--- src/rtl/lsm_pkg.sv ---
// Shared types and helpers for the load/store-multiple sequencer.
// Holds the state encoding, addressing-mode decode and the register-list popcount.
package lsm_pkg;

  localparam int unsigned ListW     = 16;
  localparam int unsigned WordBytes = 4;

  typedef enum logic [2:0] {
    StIdle    = 3'd0,
    StSetup   = 3'd1,
    StReq     = 3'd2,
    StRelease = 3'd3,
    StDone    = 3'd4
  } state_e;

  // Encoded as {P,U}
  typedef enum logic [1:0] {
    ModeDA = 2'b00,
    ModeIA = 2'b01,
    ModeDB = 2'b10,
    ModeIB = 2'b11
  } mode_e;

  function automatic logic [4:0] popcount(input logic [ListW-1:0] v);
    logic [4:0] cnt;
    cnt = '0;
    for (int i = 0; i < int'(ListW); i++) begin
      cnt = cnt + {4'b0, v[i]};
    end
    return cnt;
  endfunction

endpackage

--- src/rtl/lsm_prio_enc.sv ---
// Lowest-set-bit encoder for the remaining register list.
// Index is zero when no bit is set; valid flags a non-empty vector.
module lsm_prio_enc
  import lsm_pkg::*;
(
  input  logic [ListW-1:0] vec,
  output logic [3:0]       idx,
  output logic             valid
);

  always_comb begin
    idx   = '0;
    valid = 1'b0;
    // Scan downwards so the lowest set bit is the last one to win
    for (int i = int'(ListW) - 1; i >= 0; i--) begin
      if (vec[i]) begin
        idx   = 4'(i);
        valid = 1'b1;
      end
    end
  end

endmodule

--- src/rtl/lsm_sequencer.sv ---
// LDM/STM transfer sequencer: walks the register list in ascending order, drives one
// four-phase memory handshake per register and produces the base writeback value.
module lsm_sequencer
  import lsm_pkg::*;
#(
  parameter int unsigned ADDR_W     = 32,
  parameter int unsigned LIST_W     = ListW,
  parameter int unsigned WORD_BYTES = WordBytes
) (
  input  logic              clk,
  input  logic              rst_n,
  input  logic              lsm_en,
  input  logic [LIST_W-1:0] reg_list,
  input  logic              p_bit,
  input  logic              u_bit,
  input  logic [ADDR_W-1:0] base,
  input  logic              moc,
  output logic              lsm_detect,
  output logic              xfer_req,
  output logic [3:0]        reg_idx,
  output logic [ADDR_W-1:0] addr,
  output logic [ADDR_W-1:0] wb_value,
  output logic              lsm_end,
  output logic              busy
);

  localparam logic [ADDR_W-1:0] Step = ADDR_W'(WORD_BYTES);

  state_e            state_q, state_d;
  logic [LIST_W-1:0] mask_q, mask_d;
  logic [ADDR_W-1:0] base_q, base_d;
  logic [ADDR_W-1:0] addr_q, addr_d;
  logic [ADDR_W-1:0] wb_q, wb_d;
  logic              p_q, p_d;
  logic              u_q, u_d;
  logic [3:0]        idx_q, idx_d;

  logic [3:0]        enc_idx;
  logic              enc_valid;
  logic [4:0]        count;
  logic [ADDR_W-1:0] span;
  mode_e             mode;

  lsm_prio_enc u_prio_enc (
    .vec   (mask_q),
    .idx   (enc_idx),
    .valid (enc_valid)
  );

  assign count = popcount(mask_q);
  assign span  = ADDR_W'(count) * Step;
  assign mode  = mode_e'({p_q, u_q});

  always_comb begin
    state_d  = state_q;
    mask_d   = mask_q;
    base_d   = base_q;
    addr_d   = addr_q;
    wb_d     = wb_q;
    p_d      = p_q;
    u_d      = u_q;
    idx_d    = idx_q;
    xfer_req = 1'b0;
    lsm_end  = 1'b0;

    unique case (state_q)
      StIdle: begin
        if (lsm_en) begin
          mask_d  = reg_list;
          base_d  = base;
          p_d     = p_bit;
          u_d     = u_bit;
          state_d = StSetup;
        end
      end
      StSetup: begin
        // Lowest register always lands on the lowest address of the block
        unique case (mode)
          ModeIA:  addr_d = base_q;
          ModeIB:  addr_d = base_q + Step;
          ModeDA:  addr_d = base_q - span + Step;
          ModeDB:  addr_d = base_q - span;
          default: addr_d = base_q;
        endcase
        wb_d    = u_q ? (base_q + span) : (base_q - span);
        state_d = enc_valid ? StReq : StDone;
      end
      StReq: begin
        xfer_req = 1'b1;
        if (moc) begin
          mask_d  = mask_q & ~(LIST_W'(1) << enc_idx);
          idx_d   = enc_idx;
          state_d = StRelease;
        end
      end
      StRelease: begin
        if (!moc) begin
          addr_d  = addr_q + Step;
          state_d = (mask_q == '0) ? StDone : StReq;
        end
      end
      StDone: begin
        lsm_end = 1'b1;
        state_d = StIdle;
      end
      default: state_d = StIdle;
    endcase
  end

  always_ff @(posedge clk or negedge rst_n) begin
    if (!rst_n) begin
      state_q <= StIdle;
      mask_q  <= '0;
      base_q  <= '0;
      addr_q  <= '0;
      wb_q    <= '0;
      p_q     <= 1'b0;
      u_q     <= 1'b0;
      idx_q   <= '0;
    end else begin
      state_q <= state_d;
      mask_q  <= mask_d;
      base_q  <= base_d;
      addr_q  <= addr_d;
      wb_q    <= wb_d;
      p_q     <= p_d;
      u_q     <= u_d;
      idx_q   <= idx_d;
    end
  end

  // The mask bit is already cleared in RELEASE, so hold the index of the transfer in flight
  assign reg_idx    = (state_q == StRelease) ? idx_q : enc_idx;
  assign lsm_detect = (mask_q != '0);
  assign addr       = addr_q;
  assign wb_value   = wb_q;
  assign busy       = (state_q != StIdle);

endmodule

--- config.mk ---
export PLATFORM = asap7
export DESIGN_NAME = lsm_sequencer
export DESIGN_NICKNAME = d
export VERILOG_FILES = /design/src/rtl/lsm_pkg.sv /design/src/rtl/lsm_prio_enc.sv /design/src/rtl/lsm_sequencer.sv
export SDC_FILE = /design/constraint.sdc
export NUM_CORES = 1
export LEC_CHECK = 0
export ABC_AREA = 1
export BUFFER_PORTS_ARGS = -buffer_cell BUFx2_ASAP7_75t_R
export CAP_MARGIN = 20
export CORE_ASPECT_RATIO = 0.9
export CORE_MARGIN = 0.75
export CORE_UTILIZATION = 45
export CORNER = BC
export CTS_CLUSTER_DIAMETER = 30
export DETAILED_ROUTE_END_ITERATION = 8
export GPL_TIMING_DRIVEN = 0
export MAX_ROUTING_LAYER = M5
export PLACE_DENSITY = 0.76
export SYNTH_ARGS = -nofsm -noshare
export SYNTH_HDL_FRONTEND = slang
export SYNTH_SLANG_ARGS = --single-unit
--- constraint.sdc ---
# times in ps, capacitances in fF
create_clock -name clk -period 950 [get_ports clk]
set_clock_uncertainty 5 [all_clocks]
set_input_delay 0 -clock clk [delete_from_list [all_inputs] [get_ports clk]]
set_output_delay 0 -clock clk [all_outputs]
set_load 0.5 [all_outputs]
==> summary.txt, run 1 <==
Outcome
  – Run status: completed

STA
  – Max Freq: 1225 MHz
  – Actual transition at the worst max-transition pin: 109.8 ps
  – Final period util: 85.96%
  – Max-slew violation total from the final report: 0
  – Shortest clock period the worst path allows after layout: 816.6 ps
  – Relative slew slack: 65.68%
  – Final setup TNS: 0 ps
  – Unrepaired setup endpoints after global routing: false
  – Setup-failing EPs final: 0
  – Fin. Hold Viols: 0

Route
  – M2 Wirelength: 1.588 mm
  – Final wirelength: 4.226 mm
  – Routed M3 length: 2.043 mm
  – Antenna viol nets, final: 0
  – DRC violations left: 0
  – Number of detailed-route iterations in the first pass: 4
  – Vias per std cell: 7.088
  – WL/cell: 2.112 microns
  – Count of routing violations after the opening detailed-route iteration: 330
  – M4 wire length: 537 microns
  – Via count: 14180

Setup path
  – Slowest stage cell on the critical path: FAx1_ASAP7_75t_R
  – Data required time of the worst path: 994 ps
  – Reg-to-Reg End: addr[25]
  – Critical path launch point type: flip-flop
  – Kind of end point of the critical path: flip-flop
  – WS Path Type: reg -> reg
  – Maximum cell stage delay along the critical path: 73 ps
  – Arrival time of the worst setup path: 860 ps
  – Cell with the most instances on the worst path: FAx1_ASAP7_75t_R
  – Setup slack of the worst register-to-register path: 133 ps
  – R2r startpoint: mask_q[1]
  – Launch point of the worst path: mask_q[1]
  – R2R cell count: 27
  – Maximum fanout along the worst path: 5

Worst hold path
  – Worst Hold End: base_q[26]
  – Min-delay src: base[26]
  – Cell depth of the worst min-delay path: 7
  – Path type of the worst min-delay path: in -> reg

CTS
  – Clock buffer count from CTS: 17
  – Clock Path Buffers: 2
  – Clock Tree Root: BUFx4_ASAP7_75t_R
  – H-tree depth: 4
  – Clock tree from TritonCTS: done
  – PostCTS Resize Cnt: 0
  – CTS sink cnt: 121
  – Clock input transition at the sequential cells of the worst setup and hold paths: 12 ps
  – Insertion delay to the later sink of the worst-skew pair: 66 ps

Yosys
  – Number of distinct library cell variants in the gate-level netlist after synthesis: 48
  – Register area share after synthesis: 28.21%
  – Warnings from Yosys: 1
  – Most frequently used cell type in the post-synthesis netlist: INVx1_ASAP7_75t_R
  – Cell taking the most area after synthesis: DFFASRHQNx1_ASAP7_75t_R
  – Gate count of the mapped netlist: 1342
  – Top-area cell type share of the netlist area: 28.21%
  – Netlist Area Pre-Place: 162.6 sq um
  – Fraction of the mapped netlist area in compound gates: 27.64%
  – Post-synthesis simple-gate area fraction: 26.08%
  – Avg Inst Size Synth: 0.1212 sq um
  – Arithmetic-cell share of the synthesized area counting full adders, half adders and majority gates: 1.964%
  – Register bit total from synthesis: 121
  – Area contributors post-synth: DFFASRHQNx1_ASAP7_75t_R (28%), AO21x1_ASAP7_75t_R (8.3%), NOR2x1_ASAP7_75t_R (6.7%)
  – Flip-flop cell with the highest count after synthesis: DFFASRHQNx1_ASAP7_75t_R
  – Cell types with the highest counts after synthesis: INVx1_ASAP7_75t_R (214), AO21x1_ASAP7_75t_R (154), NOR2x1_ASAP7_75t_R (125), DFFASRHQNx1_ASAP7_75t_R (121), NAND2x1_ASAP7_75t_R (102)
  – Async S/R FF share, synth: 100.0%
  – Main combinational cell family by area after synthesis: compound AO/OA/AOI/OAI gates
  – Share of the synthesized netlist area taken by xor and xnor gates: 6.142%

Cells and area
  – Post-route insts no fill: 2001
  – Layout overhead on the synthesized area: 25.97%
  – Finished Core Util: 57.53%
  – Number of nets in the layout: 1925
  – Ratio of cells with drive above 1 in the final layout: 37.45%
  – Antenna diodes: 0

Floorplanning
  – Die footprint: 420.7 sq um
  – Rows: 66
  – Core ar.: 356.0 sq um
  – DIE WIDTH: 21.54 microns
  – Initial standard-cell utilization of the core: 45.67%
  – Boundary pin count: 126
  – Die height: 19.53 microns

Global routing
  – Total routing resource utilization after global routing: 15.99%
  – Total overflow reported by the global router: 0
  – First-pass GRT wire length: 6.597 mm
  – Pin count of the biggest net entering global routing: 61
  – Via count of the first global-routing pass: 12860

Placement
  – Hpwl dp: 3.240 mm
  – Input/output buffers: 124
  – Placer's final routability congestion estimate: 0.6606
  – Dpl cells: 1720

Flow run
  – Maxcap violations: 0
==> state kept, by name (all words and copies together) (netlist names) <==
name,count
p_q,1
u_q,1
mask_q,16
idx_q,4
addr,32
wb_value,32
base_q,32
state_q,3
==> layout by cell type (no fill, tap or decap), types with 17 or more instances in the layout <==
cell	synthesis	layout
BUFx2_ASAP7_75t_R	60	432
INVx1_ASAP7_75t_R	214	214
AO21x1_ASAP7_75t_R	154	154
NOR2x1_ASAP7_75t_R	125	125
DFFASRHQNx1_ASAP7_75t_R	121	121
TIEHIx1_ASAP7_75t_R	1	121
NAND2x1_ASAP7_75t_R	102	102
AND3x1_ASAP7_75t_R	87	87
AOI21x1_ASAP7_75t_R	70	70
XOR2x2_ASAP7_75t_R	54	54
OAI21x1_ASAP7_75t_R	51	51
OA21x2_ASAP7_75t_R	39	39
AND2x2_ASAP7_75t_R	37	37
OA211x2_ASAP7_75t_R	19	19
OAI22x1_ASAP7_75t_R	18	18
AOI22x1_ASAP7_75t_R	17	17
==> per-layer routing <==
layer	global-route usage (%)	part of all wire (%)
M6	-	0
M5	1.646	1.3
M4	3.547	13
M3	24.33	48
M2	30.49	38
M7	-	0
==> area by class of cell <==
type | instances | area (sq um)
flip-flops and latches | 121 | 45.87
fillers | 1833 | 151.2
well taps | 132 | 3.849
repair buffers | 375 | 27.85
clock inverters | 11 | 1.225
inverters | 226 | 10.07
tie cells | 121 | 5.293
clock buffers | 21 | 4.068
multi-input cells | 923 | 100.5
plain buffers | 71 | 6.080
==> stage by stage <==
step / area [sq um] / hold WS, ps / worst slack [ps]
3_5_place_dp: 181.4 / 1.553 / 145.0
2_1_floorplan: 167.9 / -21.90 / 214.5
4_1_cts: 204.8 / 0.1007 / 140.6
6_report: 204.8 / 1.404 / 133.4
3_3_place_gp: 180.7 / 9.778 / 157.5
5_1_grt: 204.8 / 0.08375 / 98.63
==> how the worst max path moves through the flow <==
stage / to / slack, ps
after floorplan: addr[25] / 214
after global placement: addr[25] / 158
after CTS: addr[25] / 141
final: addr[25] / 133
after global routing: addr[25] / 99
after detailed placement: addr[25] / 145
==> kinds of logic after synthesis <==
kind of cell,after synthesis
AO/OA/AOI/OAI,411
XOR/XNOR,62
adder cells (fa/ha/maj),16
buffers and inverters,297
flip-flops,121
other,1
AND/OR/NAND/NOR,434
==> critical path, delay by kind of cell (launching register included) <==
kind                       cells  cell delay [ps]
AOI/OAI and AO/OA              5              103
xor gates and xnor gates       1               30
adders and majority gates      8              381
buffers and inverters          6               90
DFF                            1               50
and+or+nand+nor                7              134
==> what timing repair did <==
action	4_1_cts	5_1_grt
setup endpoints to repair	0	0
hold buffers	249	0
endpoints found under the hold margin	181	0
setup buffers	0	0
Power of run 1 is not shown: default switching activity piles up to over one toggle a cycle in this logic, so the estimate is an artifact.
==> run 2: changes to the inputs <==
==> constraint.sdc (replaced) <==
# times in ps, capacitances in fF
create_clock -name clk -period 950 [get_ports clk]
set_clock_uncertainty 5 [all_clocks]
set_input_delay 237.5 -clock clk [delete_from_list [all_inputs] [get_ports clk]]
set_output_delay 237.5 -clock clk [all_outputs]
set_load 0.5 [all_outputs]
==> run 2 against run 1 <==
  * Sequential cell count did not move
  * Utilization fell by 5.1 points
  * Sequential share of layout area rose by 2.2 points
  * Worst setup slack improved by 4.9 ps
  * Critical path depth rose by 1
  * Global-route usage fell by 0.92 points
  * Critical endpoint unchanged
==> summary.txt, run 2 (synthesis results as in run 1) <==
Placement
  – Placer's final routability congestion estimate: 0.6606 (unchanged)
  – Input/output buffers: 124 (unchanged)
  – Hpwl dp: 3.240 mm (unchanged)
  – Pre-CTS setup slack: 145.0 ps (unchanged)

Setup path
  – Cell with the most instances on the worst path: FAx1_ASAP7_75t_R
  – Slowest stage cell on the critical path: FAx1_ASAP7_75t_R
  – Critical path launch point type: flip-flop
  – Kind of end point of the critical path: flip-flop
  – Family with the most delay on the worst path: adder cells
  – Buffers and inverters on the worst path: 6 (unchanged)
  – Maximum fanout along the worst path: 6 (+1)
  – R2r startpoint: mask_q[1]
  – Launch point of the worst path: mask_q[1]
  – WS Path Type: reg -> reg
  – Arrival time of the worst setup path: 855 ps (-5 ps)
  – Data required time of the worst path: 994 ps (about the same)
  – Maximum cell stage delay along the critical path: 72 ps (about the same)

Route
  – Routed M3 length: 1.848 mm (-9.5%)
  – M4 wire length: 505 microns (-6.0%)
  – Count of routing violations after the opening detailed-route iteration: 355 (+7.6%)
  – M2 Wirelength: 1.588 mm (unchanged)
  – Vias per std cell: 7.414 (+4.6%)
  – Final wirelength: 3.992 mm (-5.5%)
  – Number of detailed-route iterations in the first pass: 4 (unchanged)
  – Antenna viol nets, final: 0 (unchanged)
  – WL/cell: 2.279 microns (+7.9%)
  – DRC violations left: 0 (unchanged)
  – Via count: 12990 (-8.4%)

CTS
  – Cts-stage hold buffer count: 0 (-100%)
  – CTS sink cnt: 121 (unchanged)
  – Insertion delay to the later sink of the worst-skew pair: 67 ps (about the same)
  – Clock buffer count from CTS: 17 (unchanged)
  – Clock Path Buffers: 2 (unchanged)
  – Setup Buffers After CTS: 0 (unchanged)
  – Clock tree from TritonCTS: done
  – H-tree depth: 4 (unchanged)
  – Clock input transition at the sequential cells of the worst setup and hold paths: 15 ps (+3 ps)
  – Clock Tree Root: BUFx4_ASAP7_75t_R
  – PostCTS Resize Cnt: 0 (unchanged)

Global routing
  – First-pass GRT wire length: 6.159 mm (-6.6%)
  – Pin count of the biggest net entering global routing: 61 (unchanged)
  – Total routing resource utilization after global routing: 15.08% (-0.92 points)
  – Via count of the first global-routing pass: 11510 (-10%)
  – Total overflow reported by the global router: 0 (unchanged)

Cells and area
  – Most common cell after layout, fill and taps aside: INVx1_ASAP7_75t_R
  – Number of nets in the layout: 1676 (-13%)
  – Antenna diodes: 0 (unchanged)
  – Finished Core Util: 52.44% (-5.1 points)
  – Ratio of cells with drive above 1 in the final layout: 27.84% (-9.6 points)
  – Layout overhead on the synthesized area: 14.81%
  – Most frequent cells in the layout: INVx1_ASAP7_75t_R (214), BUFx2_ASAP7_75t_R (183), AO21x1_ASAP7_75t_R (154)

Floorplanning
  – Rows: 66 (unchanged)
  – Die height: 19.53 microns (unchanged)
  – DIE WIDTH: 21.54 microns (unchanged)
  – Die footprint: 420.7 sq um (unchanged)
  – Initial standard-cell utilization of the core: 45.67% (unchanged)
  – Boundary pin count: 126 (unchanged)
  – Core ar.: 356.0 sq um (unchanged)

STA
  – Max-slew violation total from the final report: 0 (unchanged)
  – Relative slew slack: 67.64% (+2.0 points)
  – Fin. Hold Viols: 0 (unchanged)
  – Unrepaired setup endpoints after global routing: false
  – Max Freq: 1232 MHz (+0.60%)
  – Actual transition at the worst max-transition pin: 103.6 ps (-6.264 ps)
  – Final period util: 85.45% (-0.52 points)
  – Shortest clock period the worst path allows after layout: 811.7 ps (-4.899 ps)
  – Final setup TNS: 0 ps (unchanged)
  – Worst Slack Setup Final: 138.3 ps (+4.899 ps)
  – Setup-failing EPs final: 0 (unchanged)

Flow run
  – Maxcap violations: 0 (unchanged)

Worst hold path
  – Min-delay src: addr[12]
  – Path type of the worst min-delay path: reg -> reg

Outcome
  – Run status: completed
run 2: changes by cell type in the layout (fill, tap and decap cells not counted), sizes merged:
cell,change
BUF,-249
run 2: worst register-to-register path, delay by kind of cell (launching register included):
family | cells | stage delay (ps)
fa+ha+maj | 8 | 379
compound gates | 5 | 86
flops | 1 | 50
xor+xnor | 1 | 33
buf+inv | 6 | 92
simple gates | 8 | 152
run 2: final cells by class:
class | count | area (sq um)
fillers | 1873 | 169.3
plain buffers | 71 | 6.080
well taps | 132 | 3.849
tie cells | 121 | 5.293
inverters | 226 | 10.07
multi-input cells | 923 | 100.5
clock inverters | 11 | 1.225
flip-flops and latches | 121 | 45.87
repair buffers | 126 | 9.696
clock buffers | 21 | 4.068
run 2: final timing paths:
path | end | slack [ps] | cells after the start
worst min register to register | addr[12] | 35 | 1
worst max-delay path | addr[25] | 138 | 28
min in group asynchronous | base_q[25] | 173 | 1
worst max register to register | addr[25] | 138 | 28
max in group asynchronous | base_q[2] | 698 | 2
worst min-delay path | addr[12] | 35 | 1
run 2: per-stage QoR:
stage,hold WS (ps),instances,area (sq um)
global placement,34.62,1718,180.7
detailed placement,34.91,1720,181.4
floorplan,32.88,1462,167.9
CTS,35.43,1752,186.7
finish,35.00,1752,186.7
global route,36.45,1752,186.7
run 2: routing by layer:
layer / global-route usage (%) / vias to the layer above / part of all wire [%]
M1: - / 4805 / -
M2: 29.80 / 7103 / 40
M3: 21.87 / 1004 / 46
M4: 3.669 / 77 / 13
M5: 1.503 / 0 / 1.2
M6: - / 0 / 0
M7: - / - / 0
Power of run 2 is left out for the same reason.
==> run 3: changes to the inputs <==
--- a/config.mk
+++ b/config.mk
@@ -9,7 +9,6 @@
 export BUFFER_PORTS_ARGS = -buffer_cell BUFx2_ASAP7_75t_R
 export CAP_MARGIN = 20
 export CORE_ASPECT_RATIO = 0.9
-export CORE_MARGIN = 0.75
 export CORE_UTILIZATION = 45
 export CORNER = BC
 export CTS_CLUSTER_DIAMETER = 30
@@ -20,3 +19,4 @@
 export SYNTH_ARGS = -nofsm -noshare
 export SYNTH_HDL_FRONTEND = slang
 export SYNTH_SLANG_ARGS = --single-unit
+export TNS_END_PERCENT = 30
==> constraint.sdc (replaced) <==
# times in ps, capacitances in fF
create_clock -name clk -period 920 [get_ports clk]
set_clock_uncertainty 5 [all_clocks]
set_input_delay 230 -clock clk [delete_from_list [all_inputs] [get_ports clk]]
set_output_delay 230 -clock clk [all_outputs]
set_load 0.5 [all_outputs]
==> run 3 against run 2 <==
  * Worst setup slack worse by 26 ps
  * Worst hold slack better by 0.68 ps
  * Count of clock-buffer cells in the layout unchanged
  * Critical path depth down 1
  * Maximum frequency up 0.55%
  * First-iteration DRC count down 3.9%
  * Sequential share of layout area about the same
  * Via count down 1.5%
  * Design area about the same
==> summary.txt, run 3 (synthesis results as in run 1) <==
Setup path
  – Setup crit end: addr[25]
  – Setup slack of the worst register-to-register path: 113 ps (-26 ps)
  – Data required time of the worst path: 963 ps (-30 ps)
  – R2r startpoint: mask_q[1]
  – Arrival time of the worst setup path: 851 ps (-5 ps)
  – Kind of end point of the critical path: flip-flop
  – Launch point of the worst path: mask_q[1]
  – Critical path launch point type: flip-flop
  – WS Path Type: reg -> reg
  – Reg-to-Reg End: addr[25]
  – R2R cell count: 27 (-3.6%)
  – Maximum fanout along the worst path: 5 (-1)

Cells and area
  – Area used by multi-input combinational logic: 100.5 sq um (unchanged)
  – Layout overhead on the synthesized area: 14.82% (about the same)
  – Ratio of cells with drive above 1 in the final layout: 27.84% (unchanged)
  – Seq. cell area: 45.87 sq um (unchanged)
  – Antenna diodes: 0 (unchanged)
  – Finished Core Util: 52.44% (about the same)
  – Number of filler cells placed in the layout: 1939 (+3.5%)
  – Number of nets in the layout: 1676 (unchanged)
  – Most frequent cells in the layout: INVx1_ASAP7_75t_R (214), BUFx2_ASAP7_75t_R (184), AO21x1_ASAP7_75t_R (154)
  – Most common cell after layout, fill and taps aside: INVx1_ASAP7_75t_R

Global routing
  – Via count of the first global-routing pass: 11570 (+0.54%)
  – First-pass GRT wire length: 6.256 mm (+1.6%)
  – Pin count of the biggest net entering global routing: 56 (-8.2%)
  – Total routing resource utilization after global routing: 14.55% (-0.53 points)
  – Total overflow reported by the global router: 0 (unchanged)

Floorplanning
  – Core ar.: 356.0 sq um (unchanged)
  – Die height: 20.03 microns (+2.6%)
  – Die footprint: 441.5 sq um (+4.9%)
  – Initial standard-cell utilization of the core: 45.67% (unchanged)
  – Boundary pin count: 126 (unchanged)
  – Rows: 66 (unchanged)
  – DIE WIDTH: 22.04 microns (+2.3%)

CTS
  – Clock tree from TritonCTS: done
  – Clock Path Buffers: 2 (unchanged)
  – Insertion delay to the later sink of the worst-skew pair: 66 ps (about the same)
  – PostCTS Resize Cnt: 0 (unchanged)
  – Clock buffer count from CTS: 17 (unchanged)
  – Setup Buffers After CTS: 0 (unchanged)
  – Clock input transition at the sequential cells of the worst setup and hold paths: 12 ps (-3 ps)
  – H-tree depth: 4 (unchanged)
  – Cts-stage hold buffer count: 0 (unchanged)
  – Clock Tree Root: BUFx4_ASAP7_75t_R
  – CTS sink cnt: 121 (unchanged)

Worst hold path
  – Min-delay src: addr[12]
  – Path type of the worst min-delay path: reg -> reg

Route
  – Final wirelength: 4.027 mm (+0.88%)
  – Number of detailed-route iterations in the first pass: 4 (unchanged)
  – Antenna viol nets, final: 0 (unchanged)
  – Vias per std cell: 7.300 (-1.5%)
  – DRC violations left: 0 (unchanged)
  – Via count: 12790 (-1.5%)
  – Count of routing violations after the opening detailed-route iteration: 341 (-3.9%)
  – WL/cell: 2.299 microns (+0.88%)

Placement
  – Hpwl dp: 3.286 mm (+1.4%)
  – Placer's final routability congestion estimate: 0.6923 (+4.8%)
  – Pre-CTS setup slack: 118.1 ps (-26.90 ps)
  – Input/output buffers: 124 (unchanged)

STA
  – Actual transition at the worst max-transition pin: 100.9 ps (-2.657 ps)
  – Shortest clock period the worst path allows after layout: 807.3 ps (-4.477 ps)
  – Max Freq: 1239 MHz (+0.55%)
  – Fin. Hold Viols: 0 (unchanged)
  – Setup-failing EPs final: 0 (unchanged)
  – Worst Slack Setup Final: 112.7 ps (-25.52 ps)
  – Relative slew slack: 68.47% (+0.83 points)
  – Max-slew violation total from the final report: 0 (unchanged)
  – Final period util: 87.75% (+2.3 points)
  – Unrepaired setup endpoints after global routing: false
  – Final setup TNS: 0 ps (unchanged)

Outcome
  – Run status: completed

Flow run
  – Maxcap violations: 0 (unchanged)
## run 3: how the worst min path moves through the flow
stage / end / slack [ps] / cells after the start
global placement: addr[12] / 35 / 1
global route: wb_value[21] / 37 / 1
CTS: addr[12] / 35 / 1
finish: addr[12] / 36 / 1
floorplan: wb_value[15] / 33 / 1
detailed placement: addr[12] / 35 / 1
## run 3: per-stage QoR
stage | cells | hold slack (ps) | area, sq um
2_1_floorplan | 1462 | 32.88 | 167.9
5_1_grt | 1752 | 36.91 | 186.7
3_5_place_dp | 1720 | 34.97 | 181.4
6_report | 1752 | 35.68 | 186.7
3_3_place_gp | 1718 | 34.56 | 180.7
4_1_cts | 1752 | 35.45 | 186.7
## run 3: cell type report
type	count	share of cell area, %
buffer	71	3.256
clock buffer	21	2.186
clock inverter	11	0.6559
inverter	226	5.396
multi-input combinational	923	53.85
sequential	121	24.57
tap	132	2.062
tie	121	2.835
timing repair buffer	126	5.193
## run 3: metal layers
layer / GRT usage, % / wire length, microns / share of wire [%]
M2: 28.74 / 1563 / 39
M3: 20.84 / 1853 / 46
M4: 2.895 / 523 / 13
M5: 2.405 / 87 / 2.2
M6: - / 0 / 0
M7: - / 0 / 0
## run 3: critical path: stages, from the launching register on
cell	delay, ps
DFFASRHQNx1_ASAP7_75t_R	50
INVx1_ASAP7_75t_R	17
FAx1_ASAP7_75t_R	66
FAx1_ASAP7_75t_R	71
INVx1_ASAP7_75t_R	16
FAx1_ASAP7_75t_R	39
INVx1_ASAP7_75t_R	13
FAx1_ASAP7_75t_R	50
NAND2x1_ASAP7_75t_R	21
INVx1_ASAP7_75t_R	11
FAx1_ASAP7_75t_R	63
INVx1_ASAP7_75t_R	21
FAx1_ASAP7_75t_R	21
INVx1_ASAP7_75t_R	12
FAx1_ASAP7_75t_R	31
FAx1_ASAP7_75t_R	30
AO21x1_ASAP7_75t_R	31
NAND2x1_ASAP7_75t_R	24
XOR2x2_ASAP7_75t_R	30
AO21x1_ASAP7_75t_R	31
NAND3x2_ASAP7_75t_R	23
NOR2x2_ASAP7_75t_R	15
NAND2x2_ASAP7_75t_R	21
NOR3x1_ASAP7_75t_R	22
AO21x1_ASAP7_75t_R	22
NOR2x1_ASAP7_75t_R	8
OAI21x1_ASAP7_75t_R	8
AOI21x1_ASAP7_75t_R	9
Power of run 3 is left out for the same reason.
